==> config.mk <==
export PLATFORM = ihp-sg13g2
export DESIGN_NAME = uart_tx_feeder
export DESIGN_NICKNAME = d
export VERILOG_FILES = /design/src/rtl/uart_pkg.sv /design/src/rtl/byte_fifo.sv /design/src/rtl/uart_tx_feeder.sv
export SDC_FILE = /design/constraint.sdc
export NUM_CORES = 1
export LEC_CHECK = 0
export BUFFER_PORTS_ARGS = -buffer_cell sg13g2_buf_2
export CORE_MARGIN = 35
export CORE_UTILIZATION = 55
export DETAILED_ROUTE_END_ITERATION = 6
export PLACE_DENSITY_LB_ADDON = 0.05
export SYNTH_ARGS = -nofsm -noshare
export SYNTH_HDL_FRONTEND = slang
export SYNTH_SLANG_ARGS = --single-unit
==> constraint.sdc <==
create_clock -name clk -period 4.15 [get_ports clk]
set_clock_uncertainty 0.15 [all_clocks]
set_input_delay 0.2075 -clock clk [delete_from_list [all_inputs] [get_ports clk]]
set_output_delay 0.2075 -clock clk [all_outputs]
set_load 0.02 [all_outputs]
==> src/rtl/uart_pkg.sv <==
// ---------------------------------------------------------------------------
// uart_pkg
//   Shared types for the UART transmit feeder: the byte type and the
//   feeder FSM state encoding.
// ---------------------------------------------------------------------------
package uart_pkg;

  typedef logic [7:0] byte_t;

  typedef enum logic [1:0] {
    IDLE      = 2'd0,
    LAUNCH    = 2'd1,
    WAIT_RISE = 2'd2,
    WAIT_FALL = 2'd3
  } tx_state_e;

endpackage

==> src/rtl/byte_fifo.sv <==
// ---------------------------------------------------------------------------
// byte_fifo
//   Synchronous byte FIFO with wrapping read/write pointers and an occupancy
//   counter. Storage is not reset; only pointers and count are.
//
//   clk, rst      clock, synchronous active-high reset
//   push_i        write push_data_i (ignored when full)
//   push_data_i   byte to store
//   pop_i         drop the head entry (ignored when empty)
//   head_o        current head entry
//   count_o       entries held, 0..DEPTH
//   full_o        count_o == DEPTH (registered-state only)
// ---------------------------------------------------------------------------
import uart_pkg::*;

module byte_fifo #(
  parameter int DEPTH = 16
) (
  input  logic                     clk,
  input  logic                     rst,
  input  logic                     push_i,
  input  byte_t                    push_data_i,
  input  logic                     pop_i,
  output byte_t                    head_o,
  output logic [$clog2(DEPTH):0]   count_o,
  output logic                     full_o
);

  localparam int AW = $clog2(DEPTH);
  localparam int CW = AW + 1;

  byte_t          mem_q [DEPTH];
  logic [AW-1:0]  wr_q, rd_q;
  logic [CW-1:0]  cnt_q;
  logic           do_push, do_pop;

  assign full_o  = (cnt_q == CW'(DEPTH));
  assign do_push = push_i && !full_o;
  assign do_pop  = pop_i && (cnt_q != '0);
  assign head_o  = mem_q[rd_q];
  assign count_o = cnt_q;

  always_ff @(posedge clk) begin
    if (rst) begin
      wr_q  <= '0;
      rd_q  <= '0;
      cnt_q <= '0;
    end else begin
      if (do_push) wr_q <= wr_q + AW'(1);
      if (do_pop)  rd_q <= rd_q + AW'(1);
      // simultaneous push and pop leaves the count alone
      case ({do_push, do_pop})
        2'b10:   cnt_q <= cnt_q + CW'(1);
        2'b01:   cnt_q <= cnt_q - CW'(1);
        default: cnt_q <= cnt_q;
      endcase
    end
  end

  always_ff @(posedge clk) begin
    if (do_push) mem_q[wr_q] <= push_data_i;
  end

endmodule

==> src/rtl/uart_tx_feeder.sv <==
// ---------------------------------------------------------------------------
// uart_tx_feeder
//   Buffers bytes from a producer and hands them one at a time to a UART
//   transmit model using a start pulse / busy handshake. Keeps a count of
//   completed bytes.
//
//   clk, rst     clock, synchronous active-high reset
//   in_valid     producer offers in_data
//   in_data      producer byte
//   in_ready     a byte can be accepted (FIFO not full)
//   start        one-cycle launch pulse to the transmitter
//   data         launched byte, held until the next launch
//   busy         transmitter busy
//   fifo_count   bytes queued
//   sent_count   completed bytes, wraps mod 2^16
//   idle         FSM idle and FIFO empty
// ---------------------------------------------------------------------------
import uart_pkg::*;

module uart_tx_feeder #(
  parameter int DEPTH     = 16,
  parameter int RISE_WAIT = 4
) (
  input  logic                   clk,
  input  logic                   rst,
  input  logic                   in_valid,
  input  logic [7:0]             in_data,
  output logic                   in_ready,
  output logic                   start,
  output logic [7:0]             data,
  input  logic                   busy,
  output logic [$clog2(DEPTH):0] fifo_count,
  output logic [15:0]            sent_count,
  output logic                   idle
);

  localparam int CW = $clog2(DEPTH) + 1;
  localparam int WW = (RISE_WAIT > 1) ? $clog2(RISE_WAIT) : 1;

  tx_state_e      state_q;
  logic           start_q;
  byte_t          data_q;
  logic [WW-1:0]  wcnt_q;
  logic [15:0]    sent_q, sent_d;

  byte_t          fifo_head;
  logic [CW-1:0]  fifo_cnt;
  logic           fifo_full;
  logic           fifo_push, fifo_pop;

  // Acceptance depends only on the registered count, so a pop on the same
  // edge cannot open a slot for a byte while full.
  assign in_ready  = !fifo_full;
  assign fifo_push = in_valid && in_ready;
  // LAUNCH is only entered with a non-empty FIFO.
  assign fifo_pop  = (state_q == LAUNCH);

  byte_fifo #(.DEPTH(DEPTH)) u_fifo (
    .clk         (clk),
    .rst         (rst),
    .push_i      (fifo_push),
    .push_data_i (in_data),
    .pop_i       (fifo_pop),
    .head_o      (fifo_head),
    .count_o     (fifo_cnt),
    .full_o      (fifo_full)
  );

  // Launch FSM; start and data are registered.
  always_ff @(posedge clk) begin
    if (rst) begin
      state_q <= IDLE;
      start_q <= 1'b0;
      data_q  <= '0;
      wcnt_q  <= '0;
    end else begin
      start_q <= 1'b0;
      case (state_q)
        IDLE: begin
          if ((fifo_cnt != '0) && !busy) state_q <= LAUNCH;
        end
        LAUNCH: begin
          start_q <= 1'b1;
          data_q  <= fifo_head;
          wcnt_q  <= '0;
          state_q <= WAIT_RISE;
        end
        WAIT_RISE: begin
          // a transmitter that never raises busy must not stall the queue
          if (busy || (wcnt_q == WW'(RISE_WAIT - 1))) state_q <= WAIT_FALL;
          else                                        wcnt_q  <= wcnt_q + WW'(1);
        end
        WAIT_FALL: begin
          if (!busy) state_q <= IDLE;
        end
        default: state_q <= IDLE;
      endcase
    end
  end

  // Completion counter, written every cycle from its next-state value.
  always_comb begin
    sent_d = sent_q;
    if ((state_q == WAIT_FALL) && !busy) sent_d = sent_q + 16'd1;
  end

  always_ff @(posedge clk) begin
    if (rst) sent_q <= '0;
    else     sent_q <= sent_d;
  end

  assign start      = start_q;
  assign data       = data_q;
  assign fifo_count = fifo_cnt;
  assign sent_count = sent_q;
  assign idle       = (state_q == IDLE) && (fifo_cnt == '0);

endmodule

# Word level (Yosys, flattened, before mapping)
# Memory sizes are Yosys's and may differ from the RTL's. A register that Yosys moved wholly into a read port is not among the register bits.
# Cells that the tools add are included.
dict set report totals {
  elab_cells 51
  mem_bits_rw 128
  regBits 34
  memories 1
  out_inout_bits 32
}
dict set report classes {
  mux 10
  reduce_logical 16
  add_sub_neg 6
  n_eq_ne 11
}
# name words word_bits rd rd_clocked_by_memory_dff wr line
set memory_table {}
lappend memory_table {u_fifo.mem_q 16 8 1 1 1 byte_fifo.sv:32} ;# byte_t mem_q [DEPTH];
# op count
set ops {}
lappend ops {{16-bit by 1-bit adder with 16-bit output, second input constant} 1}
lappend ops {{5-bit one-hot mux with 2 select lines} 1}
lappend ops {{4-bit by 1-bit adder with 4-bit output, second input constant} 2}
lappend ops {{2-bit == test, second input constant} 4}
lappend ops {{2-bit 2-to-1 mux} 4}
lappend ops {{2-bit != test, second input constant} 4}
lappend ops {{2-bit one-hot mux with 4 select lines} 1}
lappend ops {{1-bit logical AND} 6}
lappend ops {{5-bit by 1-bit adder with 5-bit output, second input constant} 1}
lappend ops {{5-bit == test, second input constant} 1}
lappend ops {{5-bit logical NOT} 1}
lappend ops {{5-bit nonzero test} 1}
lappend ops {{5-bit by 1-bit subtractor with 5-bit output, second input constant} 1}
lappend ops {{2-bit by 1-bit == test with 1-bit output, second input constant} 2}
lappend ops {{2-bit one-hot mux with 2 select lines} 1}
lappend ops {{2-bit nonzero test} 2}
lappend ops {{1-bit 2-to-1 mux} 3}
lappend ops {{3-bit AND reduction} 1}
lappend ops {{2-bit by 1-bit adder with 2-bit output, second input constant} 1}
lappend ops {{1-bit logical NOT} 2}
lappend ops {{2-bit logical NOT} 1}
lappend ops {{2-bit AND reduction} 1}
lappend ops {{1-bit logical OR} 1}

# Depth between registers and ports, before layout
# Gate-level depths: netlist of the first run.
dict set report logic_depth {
  ltp_word 6
  mapped_depth 8
  mapped_depth_nobuf 5
}

# By module
# From an unflattened synthesis of the first run, not the netlist that was laid out.
dict set report hier_totals {
  cells_unflattened 644
  hier_area_um2 15303.8
}
# mod seq_area_each_um2 instances cells_each area_each_um2
set by_module_without_submodules {}
lappend by_module_without_submodules {byte_fifo 7103.4 1 488 12689.3}
lappend by_module_without_submodules {uart_tx_feeder 1420.7 1 156 2614.5}

# Worst setup path after synthesis of the first run
# Ideal clock, no wire load.
dict set report synth_path {
  path_kind {register to register}
  startpoint {register u_fifo.cnt_q[0], in the netlist u_fifo.count_o[0]}
  endpoint {memory u_fifo.mem_q[1][3] (netlist name)}
  synth_period_minus_slack_ps 1411
  path_stages_with_launch 8
  path_slack_ps 2739
  arrival_ps 1139
  n_path_buf 2
  setup_ps 122
  cell_sequence {dfrbpq_1 -> buf_8 -> nor4_2 -> a21oi_2 -> and3_2 -> nand2_2 -> buf_8 -> mux2_1}
}
dict set report synth_via {
  elab_chain_cells 6
}
# element line
set synth_rtl {}
lappend synth_rtl {{from (decl)} byte_fifo.sv:34} ;# logic [CW-1:0] cnt_q;
lappend synth_rtl {{from (signal assigned)} byte_fifo.sv:53} ;# 2'b10: cnt_q <= cnt_q + CW'(1);
lappend synth_rtl {{from (signal assigned)} byte_fifo.sv:54} ;# 2'b01: cnt_q <= cnt_q - CW'(1);
lappend synth_rtl {{from (signal assigned)} byte_fifo.sv:55} ;# default: cnt_q <= cnt_q;
lappend synth_rtl {{5-bit == test *} byte_fifo.sv:37} ;# assign full_o = (cnt_q == CW'(DEPTH));
lappend synth_rtl {{1-bit logical NOT *} {byte_fifo.sv:38, uart_tx_feeder.sv:53}}
lappend synth_rtl {{1-bit logical AND} uart_tx_feeder.sv:54} ;# assign fifo_push = in_valid && in_ready;
lappend synth_rtl {{1-bit logical AND *} byte_fifo.sv:38} ;# assign do_push = push_i && !full_o;
lappend synth_rtl {{1-bit 2-to-1 mux *} byte_fifo.sv:61} ;# if (do_push) mem_q[wr_q] <= push_data_i;
lappend synth_rtl {{1-bit 2-to-1 mux (implied by the code) *} byte_fifo.sv:61}
lappend synth_rtl {{to (decl)} byte_fifo.sv:32}
# Mark *: on every way between the ends. The rest lies on a longest branch, timed or not.

# Final worst setup path of the first run
dict set report layout_path {
  startpoint {register u_fifo.cnt_q[2], in the netlist u_fifo.count_o[2]}
  endpoint {memory u_fifo.mem_q[14][6] (netlist name)}
}
# The elaborated chain is that of the path after synthesis.

==> results of run 1 <==
[metal layers]
| layer | up-vias | part of all wire | wire [microns] | GRT usage |
|---|---|---|---|---|
| Metal1 | 2724 | - | - | - |
| Metal2 | 2366 | 0.55 | 13900 | 0.156 |
| Metal3 | 44 | 0.44 | 11200 | 0.101 |
| Metal4 | 0 | 0.014 | 362 | 0 |
| Metal5 | - | 0 | 0 | 0 |
[cell type report]
type                       instances  area (sq um)
clock buffer                      49          1500
clock inverter                    10          54.4
fill                            1157          8240
inverter                           8          43.5
multi-input combinational        397          5700
sequential                       170          8330
tie                              170          1230
timing repair buffer              89           806
[flip-flops by register name, summed over array words and instances, names as in the netlist, 2 cells and up]
signal          cells
u_fifo.mem_q      128
u_fifo.wr_q         4
u_fifo.rd_q         4
data                8
state_q             2
sent_count         16
u_fifo.count_o      5
wcnt_q              2
[power by group]
part,switching [mW],internal [mW],total [mW]
clock,0.533,1.15,1.68
sequential,0.0600,2.41,2.47
combinational,0.120,0.156,0.276
total,0.713,3.72,4.43
[cells by family (layout without fill, tap and decap cells)]
family | Yosys count | after routing
AO/OA/AOI/OAI | 45 | 45
XOR/XNOR | 27 | 27
buffers and inverters | 72 | 156
flip-flops | 170 | 170
multiplexers | 169 | 169
other | 1 | 170
AND/OR/NAND/NOR | 156 | 156
[layout by cell type, fill, tap and decap left out]
master and instances:
nand2b_1 11, nor2_1 61, a21o_1 1, or3_1 1, inv_1 18, nand4_1 7, xnor2_1 11, nor4_1 3
a221oi_1 2, xor2_1 16, mux4_1 23, and2_1 5, nor3_1 11, nand3_1 10, a22oi_1 11, a21oi_1 15
a21oi_2 1, dlygate4sd3_1 9, or4_1 1, nand2_2 3, nand2_1 25, mux2_1 146, nor4_2 1, tiehi 170
buf_1 37, nand3b_1 3, buf_16 16, o21ai_1 15, and4_1 3, and3_2 1, buf_2 43, nor2b_1 10
dfrbpq_1 170, buf_8 33
[stage by stage]
stage	hold slack [ps]	instances	utilization
6_report	57.0	893	0.682
2_1_floorplan	138	809	-
4_1_cts	37.8	893	0.682
5_1_grt	47.8	893	0.682
3_3_place_gp	139	825	0.616
3_5_place_dp	142	825	0.616
[worst paths after layout]
kind                                        start             endpoint  slack [ps]  cells after the start
worst max-delay path            u_fifo.count_o[2]  u_fifo.mem_q[14][6]        2070                      4
worst min-delay path                   in_data[6]  u_fifo.mem_q[15][6]          60                      3
worst max register to register  u_fifo.count_o[2]  u_fifo.mem_q[14][6]        2070                      4
worst min register to register            data[6]              data[6]         150                      2
[worst max-delay path: stages, from the launching register on]
cell	delay (ps)
dfrbpq_1	270
or4_1	170
o21ai_1	150
nor4_1	890
mux2_1	330
==> flow_metrics.tcl, run 1 <==
set metrics [dict create \
    outcome "finished, violations left" \
    violations "max-fanout violations" \
    synth_warnings 1 \
    slew-limit-headroom 0.561 \
    nNetsFinal 897 \
    die_w_microns 233 \
    synth_comb_area_leader "multiplexers" \
    ant_nets 0 \
    p_leak_nw 636 \
    routed_wl_microns 25500 \
    finalSetupViolations 0 \
    clock_latency_ps 370 \
    cellPowerDensity_mw_per_mm2 251 \
    grt_pass1_vias 5510 \
    vias_per_cell 5.75 \
    synth_cells 640 \
    dieArea_sq_mm 0.0545 \
    port_buffers 43 \
    cp_max_fo 8 \
    floorplan.initialDensity 0.567 \
    synth.most_common_cell "dfrbpq_1" \
    synthSimpleGateAreaFrac 0.0909 \
    fmax_mhz 481 \
    rsz0062_at_grt "no" \
    drv_fanout 1 \
    fin_crit_sh 0.501 \
    synth_xor_area_frac 0.0267 \
    cts_setup_buffers 0 \
    ys_ff_latch 170 \
    dpl_cell_area_sq_mm 0.0160 \
    cts.reportedPaths.clkPinSlew_ps 30 \
    dp_hpwl_microns 18600 \
    crit_required_ps 4240 \
    grt_first_pass_wirelength_microns 39500 \
    vias 5134 \
    row_count 42 \
    antennaDiodeCount 0 \
    ios 44 \
    min_path_type "primary input to register" \
    post_drt_wl_per_cell_microns 28.5 \
    muxShareOfSynthArea 0.240 \
    layout_setup_ws_ps 2070 \
    final_hold_viol_count 0 \
    tightestPinTransition_ps 1100 \
    ys_top_cells_by_count "dfrbpq_1, mux2_1, nor2_1" \
    grt_max_degree 17 \
    seq_area_frac_synth 0.567 \
    endpoint_kind "register" \
    ys.flop_type "dfrbpq_1" \
    drt_iter0_drc 257 \
    root_buffer "buf_8" \
    cts_sinks 170 \
    grt_use_total 0.0628 \
    n_tap_cell 0 \
    path_class "register to register" \
    synth_cell_types 33 \
    fin_total_pwr_mw 4.43 \
    holdBufCountCts 9 \
    core_sq_mm 0.0259 \
    yosysTopAreaCell "dfrbpq_1" \
    grt-ovfl-total 0 \
    synth_compound_area_frac 0.0305 \
    synthTopCellsByArea "dfrbpq_1, mux2_1, mux4_1" \
    post-place-ws_ps 2100 \
    ir_worst_vdd_mv 2.77 \
    antenna_found_initial 0 \
    fin_area_sq_mm 0.0177 \
    drc 0 \
    area_growth_pct 20.2 \
    finalSetupTns_ps 0 \
    arrival_ps 2170 \
    synth_area_sq_mm 0.0147 \
    cts_max_level 5 \
    maxSlewViolCount 0 \
    final.min_clock_period_ps 2080 \
    cap_violations 0 \
    syn_area_per_cell_sq_um 23.0 \
    drtPass1Iterations 4 \
    start_kind "register" \
    die-height_microns 233 \
    cts_buffers 49 \
    cts.repair.resized 0 \
    gp_congestion 0.499 \
    clock_path_buffers 3 \
    synth.top_cell.area_share 0.567 \
    drive_gt1_frac 0.110 \
    cts_tree "built" \
]
No activity file was read; power rests on OpenSTA's default activity.
==> inputs of run 2 (changes only) <==
--- a/config.mk
+++ b/config.mk
@@ -5,6 +5,7 @@
 export SDC_FILE = /design/constraint.sdc
 export NUM_CORES = 1
 export LEC_CHECK = 0
+export ABC_AREA = 1
 export BUFFER_PORTS_ARGS = -buffer_cell sg13g2_buf_2
 export CORE_MARGIN = 35
 export CORE_UTILIZATION = 55
==> constraint.sdc (replaced) <==
create_clock -name clk -period 2 [get_ports clk]
set_clock_uncertainty 0.15 [all_clocks]
set_input_delay 0.1 -clock clk [delete_from_list [all_inputs] [get_ports clk]]
set_output_delay 0.1 -clock clk [all_outputs]
set_load 0.02 [all_outputs]
==> run 2 against run 1 <==
Against the previous run: the flow still finishes with violations (max-fanout violations); critical path depth rose by 6; sequential share of layout area decreased by 0.99 points; clock-buffer cell count unchanged; maximum frequency up 13%; synthesized area decreased by 2.7%; utilization up 4.2 points; non-clock buffer count increased by 63; largest cell class unchanged.
==> flow_metrics.tcl, run 2 <==
set metrics [dict create \
    outcome "finished, violations left" \
    violations "max-fanout violations" \
    cts.reportedPaths.clkPinSlew_ps 30 \
    cts.repair.resized 0 \
    rrSetupSlack_ps 160 \
    cts_tree "built" \
    clock_path_buffers 3 \
    max_stage_delay_ps 230 \
    area_growth_pct 26.3 \
    regMostFlops "u_fifo.mem_q" \
    synth_area_sq_mm 0.0143 \
    fin_crit_sh 0.920 \
    synth.top_cell.area_share 0.583 \
    seq_area_frac_synth 0.583 \
    ir_worst_vdd_mv 12.5 \
    cp_max_fo 5 \
    antenna_found_initial 0 \
    hold_depth 4 \
    critPathSlowestCell "dfrbpq_1" \
    synthTopCellsByArea "dfrbpq_1, o21ai_1, nand2_1" \
    vias_per_cell 5.63 \
    synth_compound_area_frac 0.140 \
    die_w_microns 231 \
    critical_path_buf_inv_count 1 \
    cpLargestDelayFamily "simple AND/OR/NAND/NOR gates" \
    grt_max_degree 17 \
    synth_cells 888 \
    dieArea_sq_mm 0.0535 \
    floorplan.initialDensity 0.574 \
    final_common_cell "nand2_1" \
    clock_latency_ps 370 \
    r2r_cells 10 \
    crit_required_ps 2100 \
    ys.flop_type "dfrbpq_1" \
    min_path_type "primary input to register" \
    drc 0 \
    fin_hold_ws_ps 28.3 \
    fmax_mhz 544 \
    start_kind "register" \
    post-place-ws_ps 143 \
    drv_fanout 1 \
    endpoint_kind "register" \
    dp_hpwl_microns 22300 \
    path_class "register to register" \
    root_buffer "buf_8" \
    fill_cells 1156 \
    cap_violations 0 \
    nNetsFinal 1220 \
    ys_top_cells_by_count "nand2_1, dfrbpq_1, o21ai_1" \
    rsz0062_at_grt "no" \
    synthSimpleGateAreaFrac 0.232 \
    final_hold_viol_count 0 \
    die-height_microns 231 \
    tightestPinTransition_ps 327 \
    synth_xor_area_frac 0.00203 \
    cts_max_level 5 \
    worstReg2RegStart "state_q[0]" \
    antennaDiodeCount 0 \
    synth_comb_area_leader "simple AND/OR/NAND/NOR gates" \
    drtPass1Iterations 5 \
    grt-ovfl-total 0 \
    yosysTopAreaCell "dfrbpq_1" \
    largest_register_ffs 128 \
    crit_path_cell_trace "nand3_1 -> nor2_2 -> nand4_1 -> nor3_2 -> nand4_1 -> buf_2 -> nor3_2 -> nand2_2 -> nand2b_2 -> nor2b_2" \
    mostFrequentLayoutCells "nand2_1, dfrbpq_1, tiehi" \
    cts_sinks 170 \
    finalSetupViolations 0 \
    synth.most_common_cell "nand2_1" \
    port_buffers 43 \
    hold_end "u_fifo.wr_q[2]" \
    synth_warnings 1 \
    core_sq_mm 0.0249 \
    arrival_ps 1940 \
    routed_wl_microns 29600 \
    n_tap_cell 0 \
    ios 44 \
    gp_congestion 0.511 \
    drive_gt1_frac 0.0946 \
    layout_setup_ws_ps 161 \
    final-seq-area_sq_mm 0.00833 \
    multiInputGateArea_sq_mm 0.00535 \
    slew-limit-headroom 0.870 \
    finalSetupTns_ps 0 \
    syn_area_per_cell_sq_um 16.1 \
    ant_nets 0 \
    r2r-end "sent_count[15]" \
    post_drt_wl_per_cell_microns 24.3 \
    p_leak_nw 534 \
    maxSlewViolCount 0 \
    grt_pass1_vias 6948 \
    row_count 41 \
    final.min_clock_period_ps 1840 \
    drt_iter0_drc 325 \
    ys_ff_latch 170 \
    grt_first_pass_wirelength_microns 45900 \
    cellPowerDensity_mw_per_mm2 590 \
    crit_cells 10 \
    cts_buffers 49 \
    grt_use_total 0.0725 \
    muxShareOfSynthArea 0 \
    synth_cell_types 28 \
    min_from "in_valid" \
    vias 6850 \
]
## run 2: cell types whose count changed after synthesis, moves of 15 or more
cell	change
mux2_1	-146
nand2_1	+146
o21ai_1	+127
nand3_1	+63
a21oi_1	+44
nand2b_1	+44
inv_1	+31
mux4_1	-23
xor2_1	-15
## run 2: cell families after synthesis
family | count (synthesis)
compound gates | 216
buf+inv | 93
other cells | 1
simple gates | 406
flops | 170
xor+xnor | 2
## run 2: where the power goes
group / internal [mW] / switching (mW)
clock: 2.39 / 1.13
sequential: 5.31 / 0.196
combinational: 0.596 / 1.03
## run 2: repair_timing
action | CTS | global route
setup buffers | 0 | 2
hold endpoints to repair | 61 | 0
setup endpoints to repair | 0 | 3
hold buffers | 10 | 0
## run 2: stage by stage
step | area (sq um) | total power, mW | util | cells
finish | 18000 | 10.6 | 0.724 | 1216
detailed placement | 16300 | 7.14 | 0.655 | 1145
CTS | 18000 | 10.7 | 0.724 | 1214
global placement | 16300 | 7.10 | 0.655 | 1145
global route | 18000 | 11.1 | 0.724 | 1216
floorplan | 15500 | 6.52 | - | 1057
## run 2: worst max-delay path by stage
stage / from / end / slack (ps)
final: state_q[0] / sent_count[15] / 160
after floorplan: u_fifo.count_o[2] / u_fifo.mem_q[3][5] / 360
after global placement: state_q[0] / sent_count[15] / 250
after CTS: state_q[0] / sent_count[15] / 140
after detailed placement: state_q[0] / sent_count[15] / 140
after global routing: state_q[0] / sent_count[15] / 10
## run 2: area by class of cell
cell class	instances	area share
Inverter	41	0.0128
Sequential cell	170	0.461
Timing Repair Buffer	152	0.0748
Clock inverter	10	0.00302
Tie cell	170	0.0684
Clock buffer	49	0.0833
Multi-Input combinational cell	624	0.296
## run 2: worst register-to-register path, stage delays in order, from the launching register on
cell      delay (ps)
dfrbpq_1         230
nand3_1          230
nor2_2           130
nand4_1          200
nor3_2           170
nand4_1          150
buf_2            120
nor3_2           140
nand2_2           90
nand2b_2          40
nor2b_2           90
## run 2: routing by layer
layer	wire [microns]	global-route usage	vias up
Metal5	12	0	-
Metal4	1220	0.00103	4
Metal3	13900	0.126	177
Metal2	14500	0.167	3078
Metal1	-	-	3591
==> inputs of run 3 (changes only) <==
--- a/config.mk
+++ b/config.mk
@@ -10,7 +10,7 @@
 export CORE_MARGIN = 35
 export CORE_UTILIZATION = 55
 export DETAILED_ROUTE_END_ITERATION = 6
-export PLACE_DENSITY_LB_ADDON = 0.05
+export PLACE_DENSITY = 0.75
 export SYNTH_ARGS = -nofsm -noshare
 export SYNTH_HDL_FRONTEND = slang
 export SYNTH_SLANG_ARGS = --single-unit
==> run 3 against run 2 <==
Against the previous run: the flow still finishes with violations (max-fanout violations); final area decreased by 0.67%; routed wire length down 2.0%; worst setup slack gained 17 ps; non-clock buffer count decreased by 9; global-route usage decreased by 0.18 points; final cell count down 0.74%; combinational power hardly changed; largest cell class unchanged; clock power is essentially flat; register-to-register slack gained 20 ps; sequential power about the same; sequential cell count did not move.
==> flow_metrics.tcl, run 3 (same netlist as run 2, synthesis figures left out) <==
set metrics [dict create \
    outcome "finished, violations left" \
    violations "max-fanout violations" \
    pwr-share-seq 0.519 \
    switching_share 0.220 \
    power_frac_clock 0.330 \
    routed_wl_microns 29000 \
    die-height_microns 231 \
    area_growth_pct 25.4 \
    grt_first_pass_wirelength_microns 45000 \
    tightestPinTransition_ps 304 \
    row_count 41 \
    ios 44 \
    crit_required_ps 2100 \
    largest_register_ffs 128 \
    regMostFlops "u_fifo.mem_q" \
    grt_pass1_vias 6835 \
    min_from "in_valid" \
    core_sq_mm 0.0249 \
    combPwrFrac 0.151 \
    fmax_mhz 549 \
    finalSetupTns_ps 0 \
    rsz0062_at_grt "no" \
    slew-limit-headroom 0.879 \
    p_int_mw 8.27 \
    cap_violations 0 \
    dieArea_sq_mm 0.0535 \
    grt_use_total 0.0707 \
    arrival_ps 1930 \
    clock_path_buffers 3 \
    clock_latency_ps 380 \
    path_class "register to register" \
    drt_iter0_drc 351 \
    final.min_clock_period_ps 1820 \
    ant_nets 0 \
    drtPass1Iterations 4 \
    start_kind "register" \
    layout_setup_ws_ps 177 \
    die_w_microns 231 \
    drc 0 \
    n_tap_cell 0 \
    maxSlewViolCount 0 \
    cts_buffers 49 \
    post_drt_wl_per_cell_microns 24.0 \
    rrSetupSlack_ps 180 \
    worstReg2RegStart "state_q[0]" \
    vias_per_cell 5.62 \
    endpoint_kind "register" \
    cts_tree "built" \
    finalSetupViolations 0 \
    nNetsFinal 1211 \
    min_path_type "primary input to register" \
    antennaDiodeCount 0 \
    antenna_found_initial 0 \
    crit_start "state_q[0]" \
    r2r-end "sent_count[15]" \
    fin_crit_sh 0.911 \
    hold_end "u_fifo.wr_q[2]" \
    vias 6783 \
    cts_setup_buffers 0 \
    r2r_cells 9 \
    grt_max_degree 17 \
    gp_congestion 0.506 \
    floorplan.initialDensity 0.574 \
    p_leak_nw 543 \
    cp_max_fo 5 \
    mostFrequentLayoutCells "nand2_1, dfrbpq_1, tiehi" \
    port_buffers 43 \
    drive_gt1_frac 0.0903 \
    switchingPower_mw 2.34 \
    final_common_cell "nand2_1" \
    hold_depth 4 \
    root_buffer "buf_8" \
    cellPowerDensity_mw_per_mm2 592 \
    ir_worst_vdd_mv 9.78 \
    cts_max_level 5 \
    final_hold_viol_count 0 \
    drv_fanout 1 \
    cts.reportedPaths.clkPinSlew_ps 30 \
    grt-ovfl-total 0 \
    cts_sinks 170 \
    dp_hpwl_microns 21800 \
    post-place-ws_ps 197 \
]
[run 3: worst max-delay path: stages (launching register included)]
cell and delay [ps]:
dfrbpq_1 220, nand3_1 180, nor2_2 140, nand4_1 210, nor3_2 160, nand4_1 240, nor3_2 190, nand2_2 90
nand2b_2 40, nor2b_2 90
[run 3: per-stage QoR]
stage                      util  cell area [sq um]  hold WS, ps  power, mW  instances
after CTS                 0.719              17900         88.9       10.6       1207
after floorplan               -              15500         99.0       6.52       1057
after global routing      0.719              17900          139       11.0       1207
after global placement    0.650              16200          124       7.07       1138
final                     0.719              17900          122       10.6       1207
after detailed placement  0.650              16200          128       7.11       1138
[run 3: area by class of cell]
type                       instances  area [sq um]
fill                            1166          6990
sequential                       170          8330
timing repair buffer             143          1230
clock buffer                      49          1500
multi-input combinational        624          5350
inverter                          41           230
clock inverter                    10          54.4
tie                              170          1230
[run 3: layer usage]
layer | routed length [microns] | vias up | track usage
Metal5 | 0 | - | 0
Metal4 | 896 | 0 | 0.000553
Metal3 | 13400 | 145 | 0.120
Metal2 | 14700 | 3064 | 0.167
Metal1 | - | 3574 | -
[run 3: how the worst max path moves through the flow]
| stage | endpoint | depth (start not counted) |
|---|---|---|
| after CTS | sent_count[15] | 9 |
| final | sent_count[15] | 9 |
| after detailed placement | sent_count[15] | 9 |
| after floorplan | u_fifo.mem_q[3][5] | 10 |
| after global placement | sent_count[15] | 9 |
| after global routing | sent_count[15] | 9 |
[run 3: power by group through the flow]
stage | sequential, mW | clock [mW] | combinational (mW)
2_1_floorplan | 5.53 | 0 | 0.996
3_3_place_gp | 5.53 | 0 | 1.54
3_5_place_dp | 5.54 | 0 | 1.56
4_1_cts | 5.51 | 3.51 | 1.60
5_1_grt | 5.55 | 3.68 | 1.79
6_report | 5.51 | 3.50 | 1.60
[run 3: what timing repair did]
action / 4_1_cts / 5_1_grt
hold buffers: 10 / 0
resized for setup: 0 / 0
hold endpoints to repair: 61 / 0
